==> config.mk <==
export PLATFORM = ihp-sg13g2
export DESIGN_NAME = fp16_acc_feeder
export DESIGN_NICKNAME = d
export VERILOG_FILES = /design/src/rtl/fp16_acc_feeder.sv
export SDC_FILE = /design/constraint.sdc
export NUM_CORES = 1
export LEC_CHECK = 0
export ABC_AREA = 0
export BUFFER_PORTS_ARGS = -buffer_cell sg13g2_buf_4
export CORE_UTILIZATION = 65
export CTS_CLUSTER_DIAMETER = 120
export DETAILED_ROUTE_END_ITERATION = 10
export MAX_ROUTING_LAYER = Metal4
export PLACE_DENSITY = 0.95
export SETUP_SLACK_MARGIN = 0.3
export SLEW_MARGIN = 10
export SYNTH_ARGS = -nofsm -noshare
export SYNTH_HDL_FRONTEND = slang
export SYNTH_SLANG_ARGS = --single-unit
==> constraint.sdc <==
create_clock -name clk -period 1.8 [get_ports clk]
set_input_delay 0.09 -clock clk [delete_from_list [all_inputs] [get_ports clk]]
set_output_delay 0.09 -clock clk [all_outputs]
set_load 0.05 [all_outputs]
==> src/rtl/fp16_acc_feeder.sv <==
// fp16_acc_feeder: buffers one fp16 vector, streams it into an external
// accumulator, captures the accumulator's sum and holds it for downstream.
// No arithmetic happens here; words pass through bit-exact.
module fp16_acc_feeder #(
    parameter int DEPTH = 16
) (
    input  logic                     clk,
    input  logic                     rst,
    input  logic                     in_valid,
    output logic                     in_ready,
    input  logic [15:0]              in_data,
    input  logic                     in_last,
    output logic [15:0]              acc_a,
    output logic                     acc_done,
    input  logic [15:0]              acc_sum,
    output logic                     res_valid,
    input  logic                     res_ready,
    output logic [15:0]              res_data,
    output logic [$clog2(DEPTH):0]   res_count,
    output logic                     busy
);

    localparam int AW = $clog2(DEPTH);
    localparam int CW = AW + 1;

    typedef enum logic [1:0] {LOAD, STREAM, CAPTURE, HOLD} state_t;

    state_t          state, state_nx;
    logic [CW-1:0]   wr_cnt, rd_ptr;
    logic [15:0]     buf_mem [DEPTH];
    logic            accept;
    logic            stream_last;

    // The element under rd_ptr is the final one of the buffered vector.
    assign stream_last = (rd_ptr == wr_cnt - CW'(1));

    // Next-state and Moore outputs; idle states keep the accumulator cleared
    // by holding acc_done high with a zero operand.
    always_comb begin
        state_nx  = state;
        in_ready  = 1'b0;
        acc_done  = 1'b1;
        acc_a     = 16'h0000;
        busy      = 1'b1;
        res_valid = 1'b0;
        accept    = 1'b0;
        case (state)
            LOAD: begin
                in_ready = 1'b1;
                busy     = 1'b0;
                accept   = in_valid;
                // Explicit last, or the buffer just filled (forced last).
                if (in_valid && (in_last || wr_cnt == CW'(DEPTH - 1)))
                    state_nx = STREAM;
            end
            STREAM: begin
                acc_a    = buf_mem[rd_ptr[AW-1:0]];
                acc_done = stream_last;
                if (stream_last)
                    state_nx = CAPTURE;
            end
            CAPTURE: begin
                state_nx = HOLD;
            end
            HOLD: begin
                res_valid = 1'b1;
                if (res_ready)
                    state_nx = LOAD;
            end
            default: state_nx = LOAD;
        endcase
    end

    // State register.
    always_ff @(posedge clk) begin
        if (rst) state <= LOAD;
        else     state <= state_nx;
    end

    // Write count and read pointer; both rewind when the result is taken.
    always_ff @(posedge clk) begin
        if (rst) begin
            wr_cnt <= '0;
            rd_ptr <= '0;
        end else begin
            case (state)
                LOAD:    if (accept) wr_cnt <= wr_cnt + CW'(1);
                STREAM:  rd_ptr <= rd_ptr + CW'(1);
                HOLD:    if (res_ready) begin
                             wr_cnt <= '0;
                             rd_ptr <= '0;
                         end
                default: ;
            endcase
        end
    end

    // Vector buffer; contents after reset are don't-care, so no reset here.
    always_ff @(posedge clk) begin
        if (accept)
            buf_mem[wr_cnt[AW-1:0]] <= in_data;
    end

    // Result capture: the accumulator output is final in the CAPTURE cycle.
    always_ff @(posedge clk) begin
        if (rst) begin
            res_data  <= 16'h0000;
            res_count <= '0;
        end else if (state == CAPTURE) begin
            res_data  <= acc_sum;
            res_count <= wr_cnt;
        end
    end

endmodule

== Yosys cells after proc, flatten, opt, wreduce, memory -nomap -nowiden ==
Memories as Yosys holds them, arrays and structs flattened. A register that Yosys moved wholly into a read port is not among the register bits.
Cells that the tools add are included.

* $add $sub $neg: 3
* Eq/ne operators: 9
* Mux-type cells: 18
* Reductions and logical operators: 8

{| class="wikitable"
|+ Operators by type and width
! kind !! count
|-
| case mux 5 bit (2 select lines) || 2
|-
| 2-to-1 mux 16 bit || 1
|-
| adder 5 x 1 -> 5 bit (second input constant) || 2
|-
| 2-to-1 mux 5 bit || 2
|-
| 2-to-1 mux 4 bit || 2
|-
| inequality test 2 bit (second input constant) || 4
|-
| case mux 2 bit (4 select lines) || 1
|-
| 2-to-1 mux 1 bit || 7
|-
| 2-to-1 mux 2 bit || 3
|-
| AND reduction 3 bit || 2
|-
| equality test 5 x 4 -> 1 bit (second input constant) || 1
|-
| equality test 5 bit || 1
|-
| subtractor 5 x 1 -> 5 bit (second input constant) || 1
|-
| equality test 2 bit (second input constant) || 2
|-
| nonzero test 2 bit || 2
|-
| equality test 2 x 1 -> 1 bit (second input constant) || 1
|-
| zero test 2 bit || 1
|-
| AND reduction 2 bit || 1
|-
| logical AND 1 bit || 1
|-
| logical OR 1 bit || 1
|}

* Memory bits (writable): 256
* Register bits: 33
* Memories: 1

{| class="wikitable"
|+ Memories
! memory !! words !! width !! read ports !! clocked after Yosys merged registers in !! write ports !! line !! source
|-
| buf_mem || 16 || 16 || 1 || 1 || 1 || 30 || <nowiki>logic [15:0] buf_mem [DEPTH];</nowiki>
|}

== Logic depth before layout (Yosys ltp) ==
Gate-level depths: netlist of the first run.

* Depth after elaboration: 5
* Mapped depth: 8

== Worst setup path before layout of the first run ==
OpenSTA, ideal clock, no wires.

* Path type: register -> output
* Start point: register (tool-made name)
* End point: output port acc_a[0]
* Cell stages (with the launch flop): 6
* Arrival: 1.186 ns
* Path slack: 0.524 ns
* Cell sequence: dfrbpq_1 buf_2 buf_2 mux4_1 mux4_1 and2_1

{| class="wikitable"
|+ RTL lines
! what !! line !! source
|-
| end, declared || 13 || <nowiki>output logic [15:0] acc_a,</nowiki>
|}

==> results.py, run 1 <==
metrics = {
    "global_route": {
        "overflow": 0,
        "grt_use_total_pct": 18.3,
        "grt_antenna_before_repair": 0,
        "grt_pass1_wl_um": 80200,
        "first_global_vias": 9663,
        "grt_max_degree": 9,
    },
    "run": {
        "drv_cap": 0,
    },
    "route": {
        "first_pass_iters": 5,
        "wl_metal2_um": 29500,
        "initialDrtViolationCount": 838,
        "dr_total_vias": 9588,
        "routed_wl_um": 55600,
        "routedWlPerCell_um": 39.1,
        "drc": 0,
        "ant_nets": 0,
        "routed-wl-metal3_um": 21300,
        "vias_per_cell": 6.74,
        "wl_metal4_um": 4800,
        "top_layer": "Metal4",
    },
    "placement": {
        "hpwl_um": 32500,
        "place.gp.congestion": 0.727,
        "port_buffers": 77,
        "dp.cells": 1314,
    },
    "pwr": {
        "powerDensity_mw_per_mm2": 551,
        "irDropWorstVdd_mv": 12.8,
        "p_leak_nw": 703,
    },
    "timing": {
        "maxSlewHeadroom_pct": 87.3,
        "fin_tns_setup_ns": 0,
        "skew_ns": 0.00984,
        "setup_violations": 0,
        "fmax_mhz": 633,
        "period_minus_slack_ns": 1.58,
        "rsz0062_at_grt": "yes",
        "hold_violations": 0,
        "drv_fanout": 0,
        "finalCritPeriodShare_pct": 87.8,
        "maxSlewViolCount": 0,
        "worst_slew_pin_slew_ns": 0.319,
    },
    "die": {
        "die_y_um": 231,
        "die_area_mm2": 0.0536,
        "ios": 78,
        "coreArea_mm2": 0.0378,
        "taps": 0,
        "fp.dieW_um": 231,
        "start_util_pct": 66.5,
        "rows": 51,
    },
    "hold_path": {
        "min_path_type": "in -> reg",
        "worstHoldPathCells": 4,
    },
    "cts": {
        "clk_latency_ns": 0.31,
        "clockBufferDepth": 3,
        "htreeDepth": 3,
        "cts_tree": "done",
        "clk_pin_slew_ns": 0.03,
        "cts_buffers": 46,
        "cts.sinks": 293,
        "clockRootBuffer": "buf_8",
    },
    "synthesis": {
        "synth_seq_area_share_pct": 57.2,
        "synth_compound_area_share_pct": 1.47,
        "synth_comb_area_leader": "multiplexers",
        "yosysWarnings": 1,
        "syn-cell-area_mm2": 0.0251,
        "synthSimpleGateAreaFrac_pct": 4.70,
        "syn_avg_cell_area_um2": 27.2,
        "synth_xor_xnor_area_share_pct": 0.289,
        "synthCells": 922,
        "ys_ff_latch": 293,
        "netlist-cell-type-count": 32,
        "muxShareOfSynthArea_pct": 30.8,
    },
    "final_layout": {
        "drive_gt1_share_pct": 15.8,
        "finish.net_count": 1457,
        "antenna_cells": 0,
        "area_growth_pct": 25.3,
        "fillers": 1036,
        "fin_cells": 1422,
    },
    "run_status": {
        "status": "finished, final reports clean",
    },
    "worst_setup_path": {
        "setup.worst_path.end_class": "primary output",
        "required_ns": 1.71,
        "critPathKind": "reg -> out",
        "critPathMaxFanout": 7,
        "startpoint_type": "register",
        "ff2ff_path_depth": 8,
        "crit_arrival_ns": 1.49,
    },
}
[sequential cells by signal, indices dropped and copies added, names as in the netlist, named ones only]
| name | cells |
|---|---|
| buf_mem | 256 |
| res_data | 16 |
| rd_ptr | 5 |
| res_count | 5 |
| wr_cnt | 5 |
| state | 2 |
[final cells by class]
class | instances | area [um2] | area share, %
inverters | 6 | 32.7 | 0.104
tie cells | 293 | 2130 | 6.76
flip-flops and latches | 293 | 14400 | 45.7
multi-input cells | 521 | 9400 | 29.9
clock buffers | 50 | 2050 | 6.52
repair buffers | 259 | 3480 | 11.1
[cells in the final DEF, fill, tap and decap left out, types with 2 or more instances in the layout]
cell / count
a21oi_1: 27
a22oi_1: 2
nor3_2: 4
nor2b_1: 4
nand2_1: 48
dfrbpq_1: 287
nor2_2: 8
xnor2_1: 3
nand3b_1: 4
mux4_1: 79
dfrbpq_2: 6
nand2b_2: 2
nand2_2: 2
buf_4: 76
and2_2: 4
and2_1: 13
nand3_1: 6
xor2_1: 2
buf_2: 42
tiehi: 293
mux2_1: 260
o21ai_1: 9
nor2_1: 18
nand4_1: 4
inv_1: 6
buf_1: 81
buf_8: 29
nand2b_1: 11
nor3_1: 4
dlygate4sd3_1: 31
buf_16: 50
[path summary, 6_finish.rpt]
check / slack (ns) / to / from
min: 0.08 / wr_cnt[0]$_SDFFE_PP0P_ / in_valid
max reg2reg: 0.22 / buf_mem[2][3]$_DFFE_PP_ / state[0]$_SDFFE_PP0P_
min reg2reg: 0.31 / res_data[15]$_SDFFE_PP0P_ / res_data[15]$_SDFFE_PP0P_
max: 0.22 / acc_a[15] / register
[metal layers]
layer | up-vias | GRT usage (%)
Metal4 | 0 | 2.14
Metal3 | 560 | 17.7
Metal2 | 4667 | 35.1
Metal1 | 4361 | -
Metal5 | - | -
[Yosys cell counts]
library cell	number	area, um2
nor3_2	3	49.0
nand3_1	6	54.4
xor2_1	2	29.0
buf_8	17	401
or4_1	1	14.5
nor4_1	1	10.9
a22oi_1	2	21.7
nand2b_2	2	29.0
nand3b_1	4	50.8
inv_1	6	32.7
buf_2	20	181
buf_16	8	363
nor3_1	5	45.4
and4_1	1	14.5
a21o_1	1	12.7
nor2_1	25	181
mux4_1	79	3010
buf_1	56	406
nand4_1	4	43.5
and2_1	17	154
xnor2_1	3	43.5
nand2b_1	11	99.8
or3_1	1	12.7
nand2_1	50	363
a21oi_1	28	254
nor2_2	1	10.9
tiehi	1	7.26
or2_1	1	9.07
dfrbpq_1	293	14400
nor2b_1	4	36.3
mux2_1	260	4720
o21ai_1	9	81.6
[kinds of logic after synthesis]
| group | count (synthesis) |
|---|---|
| xor+xnor | 5 |
| compound gates | 40 |
| buf+inv | 107 |
| simple gates | 137 |
| flops | 293 |
| mux | 339 |
| other cells | 1 |
[worst max-delay path, cell delays in order, from the launching register on]
cell and delay [ns]:
dfrbpq_2 0.23, buf_2 0.13, buf_16 0.10, buf_16 0.08
mux4_1 0.22, mux4_1 0.22, and2_1 0.09, buf_4 0.10
[repair_timing]
| action | CTS | global route |
|---|---|---|
| pin swaps | 5 | 5 |
| setup endpoints to repair | 86 | 141 |
| endpoints found under the hold margin | 43 | 0 |
| setup buffers | 10 | 17 |
| resized for setup | 52 | 42 |
| hold buffers | 31 | 0 |
[power breakdown]
group	total, W	internal (W)	switching (W)
Combinational	0.00175	0.00103	0.000712
Sequential	0.0100	0.00970	0.000329
Clock	0.00555	0.00362	0.00192
[metrics by stage]
stage | instance area [um2] | worst slack, ns | hold slack, ns | total power, W | utilization (%)
2_1_floorplan | 27200 | 0.524 | 0.196 | 0.0112 | -
3_3_place_gp | 28100 | 0.351 | 0.243 | 0.0115 | 74.3
3_5_place_dp | 28100 | 0.259 | 0.248 | 0.0116 | 74.3
4_1_cts | 31100 | 0.243 | 0.0560 | 0.0171 | 82.4
5_1_grt | 31500 | 0.140 | 0.0493 | 0.0177 | 83.3
6_report | 31500 | 0.220 | 0.0782 | 0.0173 | 83.3
(Power assumes the default switching activity.)
==> run 2, diff against run 1 <==
- CORE_UTILIZATION: 65 -> 60
- PLACE_DENSITY: 0.95 -> not set
- PLACE_DENSITY_LB_ADDON: not set -> 0.15
- clock period: 1.8 -> 1.5 ns (I/O delays scaled with it)
==> results.py, run 2 (synthesized netlist as in run 1, its figures left out) <==
metrics = {
    "timing": {
        "finalWorstSetupSlack_ns": 0.0132,
        "setup_violations": 0,
        "maxSlewHeadroom_pct": 90.8,
        "skew_ns": 0.0208,
        "fmax_mhz": 673,
        "holdWs_ns": 0.0471,
        "drv_fanout": 0,
        "maxSlewViolCount": 0,
        "rsz0062_at_grt": "yes",
        "fin_tns_setup_ns": 0,
        "hold_violations": 0,
        "period_minus_slack_ns": 1.49,
        "worst_slew_pin_slew_ns": 0.229,
        "finalCritPeriodShare_pct": 99.1,
    },
    "global_route": {
        "grt_antenna_before_repair": 0,
        "grt_use_total_pct": 14.4,
        "use_metal4_pct": 0.290,
        "grt-busiest-layer": "Metal2",
        "grt_pass1_wl_um": 68700,
        "overflow": 0,
        "first_global_vias": 9216,
        "globalRoutemetal2Util_pct": 26.3,
        "grt_max_degree": 9,
        "grt_use_metal3_pct": 16.0,
    },
    "final_layout": {
        "drive_gt1_share_pct": 19.9,
        "finish.net_count": 1511,
        "most-common-layout-cells": "tiehi (293), dfrbpq_1 (284), mux2_1 (260)",
        "largest_reg_flops": 256,
        "layout_commonest_cell": "tiehi",
        "final_util_pct": 81.1,
        "area_growth_pct": 32.1,
        "fillers": 1287,
        "antenna_cells": 0,
    },
    "placement": {
        "place.gp.congestion": 0.660,
        "place_ws_ns": 0.0524,
        "port_buffers": 77,
        "hpwl_um": 31300,
    },
    "die": {
        "die_y_um": 240,
        "taps": 0,
        "fp.dieW_um": 240,
        "ios": 78,
        "coreArea_mm2": 0.0409,
        "die_area_mm2": 0.0574,
        "start_util_pct": 61.4,
        "rows": 53,
    },
    "worst_setup_path": {
        "critPathMaxFanout": 7,
        "crit_family": "multiplexers",
        "path_cells": "buf_16 -> buf_16 -> mux4_1 -> mux4_1 -> and2_2 -> buf_8",
        "startpoint_type": "register",
        "max_stage_delay_ns": 0.24,
        "crit_buf_inv": 3,
        "setup.worst_path.end_class": "primary output",
        "cp_slowest_cell": "mux4_1",
        "required_ns": 1.42,
        "r2r_start": "state[0]$_SDFFE_PP0P_",
        "critPathKind": "reg -> out",
        "crit_arrival_ns": 1.41,
    },
    "route": {
        "vias_per_cell": 5.93,
        "initialDrtViolationCount": 453,
        "routedWlPerCell_um": 33.1,
        "dr_total_vias": 8750,
        "first_pass_iters": 5,
        "drc": 0,
        "routed_wl_um": 48900,
        "ant_nets": 0,
    },
    "hold_path": {
        "min_path_type": "in -> reg",
        "holdCritStartpoint": "in_valid",
    },
    "cts": {
        "clk_pin_slew_ns": 0.03,
        "htreeDepth": 3,
        "cts.sinks": 293,
        "cts_buffers": 46,
        "clk_latency_ns": 0.32,
        "clockBufferDepth": 3,
        "clockRootBuffer": "buf_8",
        "cts_tree": "done",
    },
    "run": {
        "drv_cap": 0,
    },
    "pwr": {
        "p_leak_nw": 820,
        "powerDensity_mw_per_mm2": 625,
        "irDropWorstVdd_mv": 10.1,
    },
    "run_status": {
        "status": "finished, final reports clean",
    },
}
[run 2: cell types whose count changed in the layout (fill, tap and decap cells not counted), sizes merged]
cell,previous run,this run
buf,278,333
dlygate4sd3,31,30
[run 2: power breakdown]
group          total [W]  switching [W]  internal [W]
Clock            0.00667        0.00232       0.00435
Combinational    0.00210       0.000794       0.00131
Sequential        0.0120       0.000313        0.0116
Total             0.0207        0.00342        0.0173
[run 2: cell type report]
class	instances	area [um2]	area share, %
tie	293	2130	6.42
clock buffer	50	2050	6.19
inverter	6	32.7	0.0985
multi-input combinational	521	9430	28.5
timing repair buffer	313	5140	15.5
sequential	293	14400	43.4
[run 2: per-layer routing]
metal | vias up | routed length (um) | part of all wire, %
Metal5 | - | 0 | 0
Metal4 | 0 | 1880 | 3.8
Metal3 | 202 | 20000 | 41
Metal2 | 4083 | 27100 | 55
Metal1 | 4465 | - | -
[run 2: final timing paths]
path	to	slack [ns]	cells past startpoint
max reg2reg	buf_mem[2][6]$_DFFE_PP_	0.12	9
max	acc_a[11]	0.01	6
min	wr_cnt[1]$_SDFFE_PP0P_	0.05	5
min reg2reg	res_data[3]$_SDFFE_PP0P_	0.31	2
[run 2: metrics by stage]
step	power (W)	std cells	cell area, um2
2_1_floorplan	0.0134	1214	27300
3_3_place_gp	0.0138	1322	28300
3_5_place_dp	0.0139	1322	28300
4_1_cts	0.0206	1430	31900
5_1_grt	0.0212	1476	33100
6_report	0.0207	1476	33100
[run 2: worst register-to-register path: cells and delay by family, from the launching register on]
family        cells  stage delay (ns)
buf+inv           4             0.45
flops             1             0.17
mux               1             0.16
simple gates      4             0.46
[run 2: what timing repair did]
item / 4_1_cts / 5_1_grt
setup buffers: 28 / 46
gates resized for setup: 146 / 88
hold buffers: 30 / 0
endpoints found under the setup margin: 276 / 271
pin swaps: 14 / 21
hold endpoints to repair: 50 / 0
==> run 3, diff against run 2 <==
- ABC_AREA: 0 -> 1
- CORE_UTILIZATION: 60 -> 61
- SKIP_LAST_GASP: not set -> 1
==> results.py, run 3 <==
metrics = {
    "hold_path": {
        "hold_end": "buf_mem[9][2]$_DFFE_PP_",
        "worstHoldPathCells": 3,
        "holdCritStartpoint": "in_data[2]",
        "min_path_type": "in -> reg",
    },
    "synthesis": {
        "ys_ff_latch": 293,
        "netlist.area_leader.share_pct": 54.4,
        "ys.flop_type": "dfrbpq_1",
        "syn-cell-area_mm2": 0.0264,
        "netlist-cell-type-count": 27,
        "syn_avg_cell_area_um2": 16.1,
        "post-synth-top-area-cell": "dfrbpq_1",
        "yosysMostFrequentCell": "o21ai_1",
        "yosysWarnings": 1,
        "ys_top_cells_by_count": "o21ai_1 (295), dfrbpq_1 (293), nand2_1 (251), nand3_1 (204), nand2b_1 (197)",
        "synth_seq_area_share_pct": 54.4,
        "synthCells": 1639,
        "ys_top_cells_by_area": "dfrbpq_1 (54%), o21ai_1 (10%), nand3_1 (7.0%), nand2_1 (6.9%), nand2b_1 (6.8%)",
    },
    "worst_setup_path": {
        "rr_endpoint": "buf_mem[8][11]$_DFFE_PP_",
        "setup.worst_path.end_class": "primary output",
        "required_ns": 1.42,
        "critPathKind": "reg -> out",
        "max_stage_delay_ns": 0.25,
        "crit_arrival_ns": 1.48,
        "ff2ff_path_depth": 9,
        "startpoint_type": "register",
        "r2r_start": "wr_cnt[0]$_SDFFE_PP0P_",
        "r2r_slack_ns": 0.23,
        "path_cells": "buf_4 -> o21ai_1 -> o21ai_1 -> nand2_1 -> a221oi_1 -> buf_4",
        "cp_slowest_cell": "dfrbpq_2",
        "critPathMaxFanout": 7,
    },
    "die": {
        "start_util_pct": 62.3,
        "die_area_mm2": 0.0590,
        "ios": 78,
        "taps": 0,
        "die_y_um": 243,
        "fp.dieW_um": 243,
        "coreArea_mm2": 0.0423,
        "rows": 54,
    },
    "timing": {
        "maxSlewViolCount": 0,
        "hold_violations": 0,
        "worst_slew_pin_slew_ns": 0.276,
        "finalCritPeriodShare_pct": 103,
        "skew_ns": 0.0158,
        "period_minus_slack_ns": 1.55,
        "finalWorstSetupSlack_ns": -0.0522,
        "drv_fanout": 0,
        "maxSlewHeadroom_pct": 89.0,
        "setup_violations": 5,
        "fmax_mhz": 644,
        "rsz0062_at_grt": "yes",
    },
    "route": {
        "routed_wl_um": 58000,
        "first_pass_iters": 5,
        "routedWlPerCell_um": 26.3,
        "initialDrtViolationCount": 1150,
        "dr_total_vias": 12900,
        "vias_per_cell": 5.87,
        "ant_nets": 0,
        "drc": 0,
    },
    "global_route": {
        "grt_use_total_pct": 17.6,
        "grt_max_degree": 9,
        "overflow": 0,
        "grt_antenna_before_repair": 0,
        "grt_pass1_wl_um": 88500,
        "first_global_vias": 12700,
    },
    "final_layout": {
        "ff_latch_area_mm2": 0.0144,
        "layout_commonest_cell": "o21ai_1",
        "antenna_cells": 0,
        "design_area_mm2": 0.0336,
        "finish.net_count": 2239,
        "drive_gt1_share_pct": 15.4,
        "largest_reg_flops": 256,
        "fin_cells": 2204,
        "fillers": 1687,
        "most-common-layout-cells": "o21ai_1 (295), tiehi (293), dfrbpq_1 (285)",
        "area_growth_pct": 27.5,
        "multi_input_area_mm2": 0.00984,
    },
    "placement": {
        "placed_cell_area_mm2": 0.0297,
        "dp.cells": 2095,
        "hpwl_um": 40800,
        "place.gp.congestion": 0.662,
        "port_buffers": 77,
    },
    "pwr": {
        "p_leak_nw": 800,
        "powerDensity_mw_per_mm2": 681,
        "irDropWorstVdd_mv": 10.7,
    },
    "cts": {
        "clk_pin_slew_ns": 0.03,
        "cts_tree": "done",
        "cts_buffers": 46,
        "clk_latency_ns": 0.31,
        "cts.sinks": 293,
        "htreeDepth": 3,
        "clockBufferDepth": 3,
        "clockRootBuffer": "buf_8",
    },
    "run_status": {
        "status": "finished, violations left",
        "violations": "setup timing",
    },
    "run": {
        "drv_cap": 0,
    },
}
run 3: changes by cell type in the layout (fill, tap and decap cells not counted), moves of 79 or more:
cell and change:
mux4_1 -79, o21ai_1 +286, mux2_1 -260, nand2b_1 +186, nand3_1 +198, nand2_1 +202
run 3: where the power goes:
group	switching, W	internal, W
Clock	0.00231	0.00435
Sequential	0.000391	0.0120
Combinational	0.00225	0.00161
Total	0.00495	0.0179
run 3: worst max-delay path by stage:
stage | start | endpoint | slack, ns | cells after the start
4_1_cts | register | acc_a[13] | -0.06 | 6
3_5_place_dp | register | acc_a[3] | 0.07 | 8
6_report | register | acc_a[13] | -0.05 | 6
3_3_place_gp | register | acc_a[3] | 0.08 | 8
5_1_grt | register | acc_a[15] | -0.14 | 11
2_1_floorplan | register | acc_a[13] | 0.25 | 9
run 3: per-layer routing:
| layer | global-route usage (%) | wire (um) |
|---|---|---|
| Metal2 | 33.0 | 31100 |
| Metal3 | 19.3 | 23900 |
| Metal4 | 0.111 | 2930 |
| Metal5 | - | 0 |
run 3: area by class of cell:
cell class	count	area share [%]
inverter	84	1.46
multi-input combinational	1117	29.3
timing repair buffer	367	14.1
clock buffer	50	6.10
sequential	293	42.8
tie	293	6.33
run 3: kinds of logic (layout without fill, tap and decap cells):
logic type,after synthesis,in the layout,synth area share (%)
AND/OR/NAND/NOR,727,727,23.2
AO/OA/AOI/OAI,384,384,13.3
flip-flops,293,293,54.4
buffers and inverters,228,501,8.73
XOR/XNOR,6,6,0.330
other,1,293,0.0275
run 3: metrics by stage:
step	setup WS [ns]	util [%]	TNS (ns)	total power, W	hold WS [ns]
2_1_floorplan	0.249	-	0	0.0145	0.131
3_3_place_gp	0.0839	70.1	0	0.0156	0.229
3_5_place_dp	0.0683	70.1	0	0.0157	0.230
4_1_cts	-0.0571	78.0	-0.222	0.0227	0.0184
5_1_grt	-0.137	79.4	-1.53	0.0235	0.0131
6_report	-0.0522	79.4	-0.149	0.0229	0.0330
run 3: worst max-delay path, delay by kind of cell (launching register included):
kind	cells	cell delay, ns
and+or+nand+nor	1	0.10
AOI/OAI and AO/OA	3	0.47
DFF	1	0.25
buffers and inverters	2	0.36
run 3: timing repair:
action	4_1_cts	5_1_grt
setup buffers	21	16
gates resized for setup	165	79
hold endpoints to repair	27	0
hold buffers	22	0
endpoints found under the setup margin	234	211
pin swaps	28	31
gates cloned	0	0
